### config.mk
export PLATFORM = ihp-sg13g2
export DESIGN_NAME = rr_arbiter_8_flat
export DESIGN_NICKNAME = d
export VERILOG_FILES = /design/src/rtl/rr_arbiter_8_if.sv /design/src/rtl/rr_arbiter_8.sv /design/src/flat_wrapper.sv
export SDC_FILE = /design/constraint.sdc
export NUM_CORES = 1
export LEC_CHECK = 0
export BUFFER_PORTS_ARGS = -buffer_cell sg13g2_buf_2
export CORE_MARGIN = 24
export CORE_UTILIZATION = 70
export CTS_BUF_LIST = sg13g2_buf_8
export DETAILED_ROUTE_END_ITERATION = 6
export PLACE_DENSITY = 0.95
export SETUP_SLACK_MARGIN = 0.2
export SLEW_MARGIN = 20
export SYNTH_ARGS = -nofsm -noshare
export SYNTH_HDL_FRONTEND = slang
export SYNTH_SLANG_ARGS = --single-unit
### constraint.sdc
create_clock -name clk -period 3.1 [get_ports clk]
set_input_delay 0.465 -clock clk [delete_from_list [all_inputs] [get_ports clk]]
set_output_delay 0.465 -clock clk [all_outputs]
set_load 0.01 [all_outputs]
### src/rtl/rr_arbiter_8_if.sv
// Request/grant bundle shared between the requesters and the 8-way
// round-robin arbiter that drives the select of an 8:1 mux path.
interface rr_arbiter_8_if;
  logic [7:0] req;
  logic       done;
  logic [7:0] gnt;
  logic [2:0] sel;
  logic       gnt_valid;

  modport master (
    output req,
    output done,
    input  gnt,
    input  sel,
    input  gnt_valid
  );

  modport slave (
    input  req,
    input  done,
    output gnt,
    output sel,
    output gnt_valid
  );
endinterface

### src/rtl/rr_arbiter_8.sv
// 8-way round-robin arbiter with a bounded hold time.
// An owner keeps the grant until it signals done, drops its request,
// or has held for MAX_HOLD cycles while somebody else is waiting.
// On release the priority pointer moves just past the old owner, and a
// waiting requester is granted on the same edge (no idle bubble).
// All outputs are decoded purely from registered state.
module rr_arbiter_8 #(
  parameter int unsigned MAX_HOLD = 4
) (
  input  logic          clk,
  input  logic          reset_n,
  rr_arbiter_8_if.slave bus
);

  typedef enum logic {
    IDLE = 1'b0,
    BUSY = 1'b1
  } state_t;

  // Last hold count an owner may reach before a waiting request forces rotation.
  localparam logic [3:0] HOLD_LAST = 4'(MAX_HOLD - 1);

  state_t     r_state;
  logic [2:0] r_owner;
  logic [2:0] r_ptr;
  logic [3:0] r_hcnt;

  state_t     w_state_n;
  logic [2:0] w_owner_n;
  logic [2:0] w_ptr_n;
  logic [3:0] w_hcnt_n;
  logic [7:0] w_others;
  logic       w_release;

  // First set bit of r scanning base, base+1, ... with 3-bit wrap.
  // Walking downward lets the lowest offset overwrite the others.
  function automatic logic [2:0] rr_scan(input logic [7:0] r, input logic [2:0] base);
    logic [2:0] idx;
    rr_scan = 3'd0;
    for (int k = 7; k >= 0; k--) begin
      idx = base + 3'(k);
      if (r[idx]) rr_scan = idx;
    end
  endfunction

  // Next-state, owner, pointer and hold-count selection.
  always_comb begin
    w_state_n = r_state;
    w_owner_n = r_owner;
    w_ptr_n   = r_ptr;
    w_hcnt_n  = r_hcnt;
    w_others  = bus.req & ~(8'b1 << r_owner);
    w_release = bus.done || !bus.req[r_owner] ||
                ((r_hcnt == HOLD_LAST) && (|w_others));

    case (r_state)
      IDLE: begin
        if (|bus.req) begin
          w_owner_n = rr_scan(bus.req, r_ptr);
          w_hcnt_n  = 4'd0;
          w_state_n = BUSY;
        end
      end
      BUSY: begin
        if (w_release) begin
          w_ptr_n  = r_owner + 3'd1;
          w_hcnt_n = 4'd0;
          if (|w_others) begin
            // Old owner is masked out, so it cannot win back-to-back.
            w_owner_n = rr_scan(w_others, r_owner + 3'd1);
          end else begin
            w_owner_n = 3'd0;
            w_state_n = IDLE;
          end
        end else if (r_hcnt != HOLD_LAST) begin
          w_hcnt_n = r_hcnt + 4'd1;
        end
      end
      default: begin
        w_state_n = IDLE;
        w_owner_n = 3'd0;
      end
    endcase
  end

  // State register; reset drops any grant immediately.
  always_ff @(posedge clk or negedge reset_n) begin
    if (!reset_n) begin
      r_state <= IDLE;
      r_owner <= 3'd0;
      r_ptr   <= 3'd0;
      r_hcnt  <= 4'd0;
    end else begin
      r_state <= w_state_n;
      r_owner <= w_owner_n;
      r_ptr   <= w_ptr_n;
      r_hcnt  <= w_hcnt_n;
    end
  end

  // Owner is kept at 0 while idle, so sel reads 0 without a grant.
  assign bus.gnt_valid = (r_state == BUSY);
  assign bus.sel       = r_owner;
  assign bus.gnt       = (r_state == BUSY) ? (8'b1 << r_owner) : 8'b0;

endmodule
### src/flat_wrapper.sv
// flat-port wrapper written by rule: the top's interface ports become plain ports
module rr_arbiter_8_flat 
#(
  parameter int unsigned MAX_HOLD = 4
)
  (clk, reset_n, bus_req, bus_done, bus_gnt, bus_sel, bus_gnt_valid);
  rr_arbiter_8_if bus_i ();
  input  logic clk;
  input  logic reset_n;
  input wire logic [$bits(bus_i.req)-1:0] bus_req;
  input wire logic [$bits(bus_i.done)-1:0] bus_done;
  output wire logic [$bits(bus_i.gnt)-1:0] bus_gnt;
  output wire logic [$bits(bus_i.sel)-1:0] bus_sel;
  output wire logic [$bits(bus_i.gnt_valid)-1:0] bus_gnt_valid;
  assign bus_i.req = bus_req;
  assign bus_i.done = bus_done;
  assign bus_gnt = bus_i.gnt;
  assign bus_sel = bus_i.sel;
  assign bus_gnt_valid = bus_i.gnt_valid;
  rr_arbiter_8 #(.MAX_HOLD(MAX_HOLD)) u_core (.clk(clk), .reset_n(reset_n), .bus(bus_i));
endmodule
==> results of run 1 <==
## power by group through the flow
| stage | clock network [mW] | logic (mW) | registers (mW) |
|---|---|---|---|
| after detailed placement | 0 | 1.63 | 0.314 |
| after floorplan | 0 | 1.43 | 0.292 |
| after global routing | 0.113 | 1.81 | 0.319 |
| after global placement | 0 | 1.58 | 0.316 |
| final | 0.106 | 1.67 | 0.313 |
| after CTS | 0.107 | 1.64 | 0.313 |
## cell families after synthesis
group	share of synthesized area
AOI/OAI and AO/OA	0.2006
buffers and inverters	0.1390
xor gates and xnor gates	0.01235
muxes	0.2358
and+or+nand+nor	0.2976
DFF	0.1146
## per-stage QoR
stage,power (mW),hold slack (ns),util,instances
global route,2.242,0.3646,0.7389,393
detailed placement,1.946,0.3409,0.7272,389
finish,2.090,0.3469,0.7389,393
CTS,2.058,0.3482,0.7389,393
floorplan,1.724,0.3079,-,357
global placement,1.895,0.3312,0.7272,389
## path summary, 6_finish.rpt
check	slack, ns	start	to	depth (start not counted)
worst max register to register	1.13	u_core.bus.sel[1]	u_core.bus.sel[0]	10
min in group asynchronous	0.53	reset_n	u_core.r_ptr[1]	1
max in group asynchronous	2.28	reset_n	u_core.r_hcnt[2]	2
worst min-delay path	0.35	u_core.r_hcnt[3]	u_core.r_hcnt[2]	2
worst max-delay path	1.13	u_core.bus.sel[1]	u_core.bus.sel[0]	10
worst min register to register	0.35	u_core.r_hcnt[3]	u_core.r_hcnt[2]	2
## sequential cells by signal, indices dropped and copies added, names as in the netlist
name,count
u_core.bus.gnt_valid,1
u_core.bus.sel,3
u_core.r_hcnt,4
u_core.r_ptr,3
## metal layers
| metal | vias to the layer above | GRT usage |
|---|---|---|
| Metal3 | 180 | 0.1182 |
| Metal5 | - | 0 |
| Metal2 | 1329 | 0.1976 |
| Metal4 | 2 | 0.005059 |
| Metal1 | 1395 | - |
## cell type report
type,instances,area (sq um)
Sequential cell,11,538.9
Clock inverter,1,5.443
Timing Repair Buffer,72,562.5
Multi-Input combinational cell,288,3509
Fill cell,301,1691
Clock buffer,3,70.76
Inverter,18,99.79
## cells in the mapped netlist (11+ instances only)
cell	number
buf_4	13
buf_2	15
nand3_1	13
a21oi_1	25
and2_1	14
nor2_1	36
or2_1	13
a21o_1	13
nor2b_1	13
o21ai_1	24
dfrbpq_1	11
nand2_1	21
inv_1	17
mux4_1	19
mux2_1	19
a221oi_1	11
a22oi_1	12
## worst reg2reg max path, delay by kind of cell, from the launching register on
| family | cells | stage delay, ns |
|---|---|---|
| AO/OA/AOI/OAI | 3 | 0.38 |
| buffers and inverters | 3 | 0.54 |
| flip-flops | 1 | 0.25 |
| multiplexers | 2 | 0.50 |
| AND/OR/NAND/NOR | 2 | 0.17 |
==> flow_summary.toml, run 1 <==
[routing]
finalWirelength_um = 9818
drc = 0
wl_metal2_um = 4581
wire_per_inst_um = 24.98
detail_route.iter0.violations = 270
dr_wl_metal3_um = 4427
vias_per_cell = 7.394
drt_first_pass_iters = 4
wl_metal4_um = 801
dr_total_vias = 2906
top_layer_used = "Metal5"
antenna_left = 0

[synth]
ys.flop_type = "dfrbpq_1"
syn_nets = 368
synth_cells = 357
yosys-top-cells-area = "mux4_1 (15%), dfrbpq_1 (11%), mux2_1 (7.3%)"
ys_warn_count = 1
ys_seq_elements = 11
syn_avg_cell_area_sq_um = 13.17
synth_top_area_frac = 0.1540
synth_largest_area_cell = "mux4_1"
yosysSeqAreaShare = 0.1146
synth.distinct_cells = 38
syn_area_sq_um = 4701

[worst_setup_path]
arrival_ns = 1.98
cp_common_cell = "buf_1"
crit_family = "buffers and inverters"
path_max_fanout = 6
cp_num_buf_inv = 3
cpMaxStageDelayCell = "mux4_1"
path_cells = "buf_1 -> buf_1 -> buf_1 -> mux2_1 -> mux4_1 -> a21o_1 -> a221oi_1 -> nand2_1 -> a21oi_2 -> or3_1"
end_kind = "flop"
critPathKind = "reg2reg"
max_stage_delay_ns = 0.27
critPathLaunchType = "flop"
worstPathRequired_ns = 3.11

[global_route]
grt_pass1_wl_um = 16540
grt_max_degree = 9
grtUsageTotal = 0.07777
grt-ovfl-total = 0
grt_pass1_vias = 2749
antenna_found_initial = 0

[place]
place_ws_ns = 1.094
place_congestion = 0.5128
dp_hpwl_um = 8153
port_buffers = 22
postPlaceCellArea_sq_um = 4710

[timing]
period_needed_ns = 1.966
relSlewSlack = 0.8886
min_period_over_period = 0.6342
maxSlewViolCount = 0
rsz0062_at_grt = "false"
hold_viol = 0
skew_ns = 0.0005179
max_freq_mhz = 508.6
fin_tns_setup_ns = 0
setup_viol = 0
worst_slew_pin_slew_ns = 0.2794
postLayoutSetupSlackWorst_ns = 1.134
drv_fanout = 0

[cts]
cts_tree = "built"
clock_latency_ns = 0.12
cts_setup_buffers = 0
cts_resized = 0
ctsHtreeMaxLevel = 1
clock_tree.buffer_depth = 2
clockRootBuffer = "buf_8"
numClockSinks = 11
cts_buffers = 3
holdBufCountCts = 0
clkTransAtPathRegs_ns = 0.03

[final_layout]
drive_gt1_frac = 0.08906
most-common-layout-cells = "buf_1 (50), nor2_1 (36), a21oi_1 (25), o21ai_1 (24), buf_2 (22)"
final_net_count = 405
antenna_cells = 0
design_area_sq_um = 4786
layout_commonest_cell = "buf_1"
areaGrowthSynthToFinish_pct = 1.814

[power]
peakVddDrop_mv = 4.019
power.leakage_nw = 134.0
swShare = 0.4626
p_comb_frac = 0.800
p_sw_mw = 0.9670
clockPowerShare = 0.051
intPower_mw = 1.123
p_per_area_nw_per_um2 = 436.7
seq_power_share = 0.150

[status]
status = "finished clean"

[floorplan]
nWellTaps = 0
die_area_sq_um = 16890
die_h_um = 130.0
rows = 21
start_util = 0.7258
io_pins = 23
die_x_um = 130.0
core_area_sq_um = 6477

[run]
drv_cap = 0

[hold_path]
hold_class = "reg2reg"
(Power assumes the default switching activity.)
==> inputs of run 2 (changes only) <==
--- a/config.mk
+++ b/config.mk
@@ -5,12 +5,13 @@
 export SDC_FILE = /design/constraint.sdc
 export NUM_CORES = 1
 export LEC_CHECK = 0
+export ABC_AREA = 1
 export BUFFER_PORTS_ARGS = -buffer_cell sg13g2_buf_2
 export CORE_MARGIN = 24
-export CORE_UTILIZATION = 70
+export CORE_UTILIZATION = 57
 export CTS_BUF_LIST = sg13g2_buf_8
 export DETAILED_ROUTE_END_ITERATION = 6
-export PLACE_DENSITY = 0.95
+export PLACE_DENSITY = 0.89
 export SETUP_SLACK_MARGIN = 0.2
 export SLEW_MARGIN = 20
 export SYNTH_ARGS = -nofsm -noshare
==> constraint.sdc (replaced) <==
create_clock -name clk -period 1.68 [get_ports clk]
set_input_delay 0.252 -clock clk [delete_from_list [all_inputs] [get_ports clk]]
set_output_delay 0.252 -clock clk [all_outputs]
set_load 0.01 [all_outputs]
==> run 2 against run 1 <==
  * The flow now finishes with violations (negative setup slack)
  * Via count grew 1.8%
  * Die area shrank 6.5%
  * Sequential cell count is the same
  * Worst setup slack lost 1.2 ns
  * Non-clock buffer count grew 30
  * Clock skew grew 0.0028 ns
  * Register-to-register slack lost 1.2 ns
  * Utilization grew 4.0 points
  * Design area shrank 9.6%
==> flow_summary.toml, run 2 <==
[synth]
yosysSeqAreaShare = 0.1568
syn_nets = 360
ys.flop_type = "dfrbpq_1"
ys_warn_count = 1
synth.distinct_cells = 30
yosys-top-cells-area = "nand2_1 (22%), dfrbpq_1 (16%), nand3_1 (12%)"
syn_avg_cell_area_sq_um = 9.847
ys_seq_elements = 11
syn_area_sq_um = 3436
synth_top_area_frac = 0.2218
synth_largest_area_cell = "nand2_1"
synthTopCellsByCount = "nand2_1 (105), nand3_1 (47), inv_1 (33), nor2_1 (33), a21oi_1 (30)"
yosysMostFrequentCell = "nand2_1"
synth_cells = 349

[worst_setup_path]
end_kind = "flop"
max_stage_delay_ns = 0.24
arrival_ns = 1.73
cp_num_buf_inv = 5
critPathKind = "reg2reg"
critPathLaunchType = "flop"
crit_family = "simple AND/OR/NAND/NOR gates"
worstPathRequired_ns = 1.67
cp_common_cell = "nand2_2"
cpMaxStageDelayCell = "dfrbpq_2"
path_max_fanout = 6
path_cells = "buf_8 -> buf_1 -> nand3_1 -> buf_1 -> nand3_1 -> a21o_1 -> nand3_1 -> buf_2 -> inv_4 -> nand2_2 -> o21ai_1 -> nand2_1 -> nand2_2 -> nand2_2 -> nand2_2 -> nand2_2 -> o21ai_1"

[routing]
finalWirelength_um = 10650
antenna_left = 0
detail_route.iter0.violations = 315
drc = 0
dr_total_vias = 2959
vias_per_cell = 6.620
wire_per_inst_um = 23.83
drt_first_pass_iters = 5

[cts]
ctsHtreeMaxLevel = 1
numClockSinks = 11
clockRootBuffer = "buf_8"
cts_tree = "built"
clock_latency_ns = 0.13
cts_buffers = 3
clkTransAtPathRegs_ns = 0.03
clock_tree.buffer_depth = 2

[timing]
rsz0062_at_grt = "true"
skew_ns = 0.003332
period_needed_ns = 1.736
max_freq_mhz = 576.0
min_period_over_period = 1.033
drv_fanout = 0
worst_slew_pin_slew_ns = 0.2549
maxSlewViolCount = 0
postLayoutSetupSlackWorst_ns = -0.05618
hold_viol = 0
fin_tns_setup_ns = -0.1525
relSlewSlack = 0.8983
setup_viol = 6

[floorplan]
die_area_sq_um = 15790
rows = 19
die_h_um = 125.6
io_pins = 23
start_util = 0.6192
nWellTaps = 0
die_x_um = 125.6
core_area_sq_um = 5550

[final_layout]
drive_gt1_frac = 0.2058
largest_register_ffs = 4
most-common-layout-cells = "nand2_1 (95), buf_1 (63), nand3_1 (47), buf_2 (36), inv_1 (33)"
layout_commonest_cell = "nand2_1"
final_net_count = 459
regMostFlops = "u_core.r_hcnt"
design_area_sq_um = 4326
antenna_cells = 0
areaGrowthSynthToFinish_pct = 25.87

[global_route]
grt_max_degree = 9
grtUsageTotal = 0.08380
antenna_found_initial = 0
grt_pass1_vias = 2656
grt_pass1_wl_um = 15710
grt-ovfl-total = 0

[place]
postPlaceCellArea_sq_um = 3645
port_buffers = 22
place_congestion = 0.5184
dp_hpwl_um = 6442

[hold_path]
hold_class = "reg2reg"

[run]
drv_cap = 0

[status]
violations = "negative setup slack"
status = "finished with violations"
==> run 2: worst paths after layout <==
check                                        from                 to  slack [ns]  cells after the start
worst max-delay path            u_core.bus.sel[0]  u_core.bus.sel[2]       -0.06                     17
worst min-delay path             u_core.r_hcnt[3]   u_core.r_hcnt[3]        0.33                      2
worst max register to register  u_core.bus.sel[0]  u_core.bus.sel[2]       -0.06                     17
worst min register to register   u_core.r_hcnt[3]   u_core.r_hcnt[3]        0.33                      2
max in group asynchronous                 reset_n    u_core.r_ptr[1]        1.08                      2
min in group asynchronous                 reset_n  u_core.bus.sel[1]        0.34                      1
==> run 2: tightest hold or removal path, stage by stage, from the launching register on <==
cell      delay [ns]
dfrbpq_1        0.20
a21oi_1         0.05
nor3_1          0.04
==> run 2: cell type report <==
| class | count | area, sq um |
|---|---|---|
| Inverter | 41 | 250.4 |
| Sequential cell | 11 | 547.9 |
| Multi-Input combinational cell | 289 | 2605 |
| Clock inverter | 1 | 5.443 |
| Fill cell | 251 | 1225 |
| Timing Repair Buffer | 102 | 845.5 |
| Clock buffer | 3 | 70.76 |
==> run 2: repair_timing <==
item	in CTS	in global routing
cloned	0	0
pin swaps	23	21
endpoints found under the setup margin	10	11
hold buffers	0	0
gates resized for setup	19	24
setup buffers	44	17
==> run 2: cell families (layout without fill, tap and decap cells) <==
family / count (synthesis) / in the layout / share of synthesized area
buffers and inverters: 49 / 147 / 0.1130
xor gates and xnor gates: 10 / 10 / 0.04224
and+or+nand+nor: 225 / 225 / 0.5407
AOI/OAI and AO/OA: 54 / 54 / 0.1473
DFF: 11 / 11 / 0.1568
==> run 2: metrics by stage <==
stage / cells / setup slack [ns] / utilization / hold WS (ns)
final: 447 / -0.05618 / 0.7793 / 0.3287
after global routing: 447 / -0.1345 / 0.7793 / 0.3363
after CTS: 430 / 0.1422 / 0.7391 / 0.3175
after detailed placement: 382 / -0.1014 / 0.6568 / 0.3068
after global placement: 382 / -0.04175 / 0.6568 / 0.2996
after floorplan: 349 / 0.2245 / - / 0.2778
==> run 2: per-layer routing <==
metal	GRT usage	wire length [um]	up-vias
Metal1	-	-	1345
Metal2	0.2272	4712	1326
Metal3	0.1147	4114	283
Metal4	0.007652	1819	5
Metal5	0	7	-
Power of run 2 is not shown: default switching activity piles up to over one toggle a cycle in this logic, so the estimate is an artifact.
==> inputs of run 3 (changes only) <==
--- a/config.mk
+++ b/config.mk
@@ -10,7 +10,9 @@
 export CORE_MARGIN = 24
 export CORE_UTILIZATION = 57
 export CTS_BUF_LIST = sg13g2_buf_8
+export CTS_CLUSTER_SIZE = 4
 export DETAILED_ROUTE_END_ITERATION = 6
+export MAX_ROUTING_LAYER = Metal4
 export PLACE_DENSITY = 0.89
 export SETUP_SLACK_MARGIN = 0.2
 export SLEW_MARGIN = 20
==> run 3 against run 2 <==
  * The flow still finishes with violations (negative setup slack)
  * Die area unchanged
  * Utilization up 3.3 points
  * Clock skew down 0.0019 ns
  * Via count up 6.5%
  * Global-route usage up 3.3 points
  * Fmax down 0.93%
  * Sequential share of layout area down 0.51 points
  * Count of clock-buffer cells in the layout unchanged
  * Register-to-register slack worse by 0.02 ns
  * Routed wire length up 9.5%
  * Non-clock buffer count up 9
  * Cell count up 2.0%
==> flow_summary.toml, run 3 (synthesis results as in run 2) <==
[timing]
hold_viol = 0
period_needed_ns = 1.752
postLayoutSetupSlackWorst_ns = -0.07240
hold-worst-slack_ns = 0.3342
min_period_over_period = 1.043
max_freq_mhz = 570.6
setup_viol = 3
relSlewSlack = 0.8820
skew_ns = 0.001384
rsz0062_at_grt = "true"
maxSlewViolCount = 0
drv_fanout = 0
worst_slew_pin_slew_ns = 0.2959
fin_tns_setup_ns = -0.09865

[final_layout]
most-common-layout-cells = "nand2_1 (86), buf_1 (65), nand3_1 (47), buf_2 (40), inv_1 (33)"
largest_register_ffs = 4
instances_no_fill = 456
final_net_count = 468
regMostFlops = "u_core.r_hcnt"
drive_gt1_frac = 0.2500
layout_commonest_cell = "nand2_1"
areaGrowthSynthToFinish_pct = 31.15
antenna_cells = 0

[routing]
drc = 0
vias_per_cell = 6.910
detail_route.iter0.violations = 373
drt_first_pass_iters = 5
finalWirelength_um = 11670
dr_total_vias = 3151
wire_per_inst_um = 25.58
antenna_left = 0

[cts]
ctsHtreeMaxLevel = 1
clock_tree.buffer_depth = 2
cts_buffers = 3
clockRootBuffer = "buf_8"
clock_latency_ns = 0.13
holdBufCountCts = 0
clkTransAtPathRegs_ns = 0.03
numClockSinks = 11
cts_tree = "built"

[place]
dp_hpwl_um = 6442
place_congestion = 0.6426
place_ws_ns = -0.1014
port_buffers = 22
dp_cells = 382

[worst_setup_path]
max_stage_delay_ns = 0.22
critPathLaunchType = "flop"
r2r_setup_slack_ns = -0.07
worstPathRequired_ns = 1.68
crit_family = "simple AND/OR/NAND/NOR gates"
end_kind = "flop"
cp_num_buf_inv = 5
reg2reg_depth = 15
cp_common_cell = "nand2_1"
cpMaxStageDelayCell = "dfrbpq_2"
arrival_ns = 1.76
path_max_fanout = 5
r2r_start = "u_core.bus.sel[0]"
reg2reg_to = "u_core.bus.sel[0]"
critPathKind = "reg2reg"
path_cells = "buf_4 -> inv_4 -> buf_1 -> buf_2 -> nand2_1 -> nand2_1 -> nand2_1 -> nand3_1 -> nor2b_1 -> inv_1 -> nor3_1 -> a21oi_2 -> nand2_2 -> nor2_2 -> nor2_1"

[floorplan]
io_pins = 23
core_area_sq_um = 5550
die_x_um = 125.6
rows = 19
die_h_um = 125.6
nWellTaps = 0
die_area_sq_um = 15790
start_util = 0.6192

[global_route]
grt_pass1_vias = 2664
grt_pass1_wl_um = 15750
grtUsageTotal = 0.1166
grt_max_degree = 9
grt-ovfl-total = 0
antenna_found_initial = 0

[hold_path]
hold_class = "reg2reg"
hold-path-endpoint = "u_core.r_hcnt[3]"
hold_start = "u_core.r_hcnt[3]"
hold_depth = 2

[run]
drv_cap = 0

[status]
status = "finished with violations"
violations = "negative setup slack"
[run 3: changes by cell type in the layout (fill, tap and decap cells not counted), sizes merged]
cell	before	now
buf	105	114
[run 3: per-stage QoR]
stage	utilization	area, sq um
detailed placement	0.6568	3645
global route	0.8120	4507
global placement	0.6568	3645
floorplan	-	3436
CTS	0.7391	4102
finish	0.8120	4507
[run 3: worst max path at each step]
| stage | from | endpoint | slack, ns | depth (start not counted) |
|---|---|---|---|---|
| 3_5_place_dp | u_core.bus.sel[0] | u_core.bus.sel[2] | -0.10 | 15 |
| 2_1_floorplan | u_core.bus.sel[1] | u_core.bus.sel[1] | 0.22 | 14 |
| 4_1_cts | u_core.bus.sel[0] | u_core.bus.sel[2] | 0.14 | 15 |
| 6_report | u_core.bus.sel[0] | u_core.bus.sel[0] | -0.07 | 15 |
| 3_3_place_gp | u_core.bus.sel[0] | u_core.bus.sel[2] | -0.04 | 15 |
| 5_1_grt | u_core.bus.sel[0] | u_core.bus.sel[0] | -0.16 | 15 |
[run 3: tightest hold or removal path, cell delays in order (launching register included)]
cell and delay, ns:
dfrbpq_1 0.20, a21oi_1 0.06, nor3_1 0.04
[run 3: layer usage]
metal   up-vias  wire length (um)  part of all wire  GRT usage
Metal2     1410              5020              0.43     0.2278
Metal5        -                 0                 0          -
Metal4        0              2209              0.19   0.007946
Metal3      375              4436              0.38     0.1147
Metal1     1366                 -                 -          -
[run 3: layout make-up]
class | instances | area, sq um
inverters | 41 | 257.6
clock buffers | 3 | 70.76
flip-flops and latches | 11 | 547.9
repair buffers | 111 | 958.0
multi-input cells | 289 | 2667
clock inverters | 1 | 5.443
fillers | 223 | 1043
[run 3: timing repair]
| action | CTS | global route |
|---|---|---|
| pin swaps | 23 | 38 |
| cloned | 0 | 0 |
| setup endpoints to repair | 10 | 11 |
| gates resized for setup | 19 | 48 |
| setup buffers | 44 | 26 |
Power of run 3 is left out for the same reason.
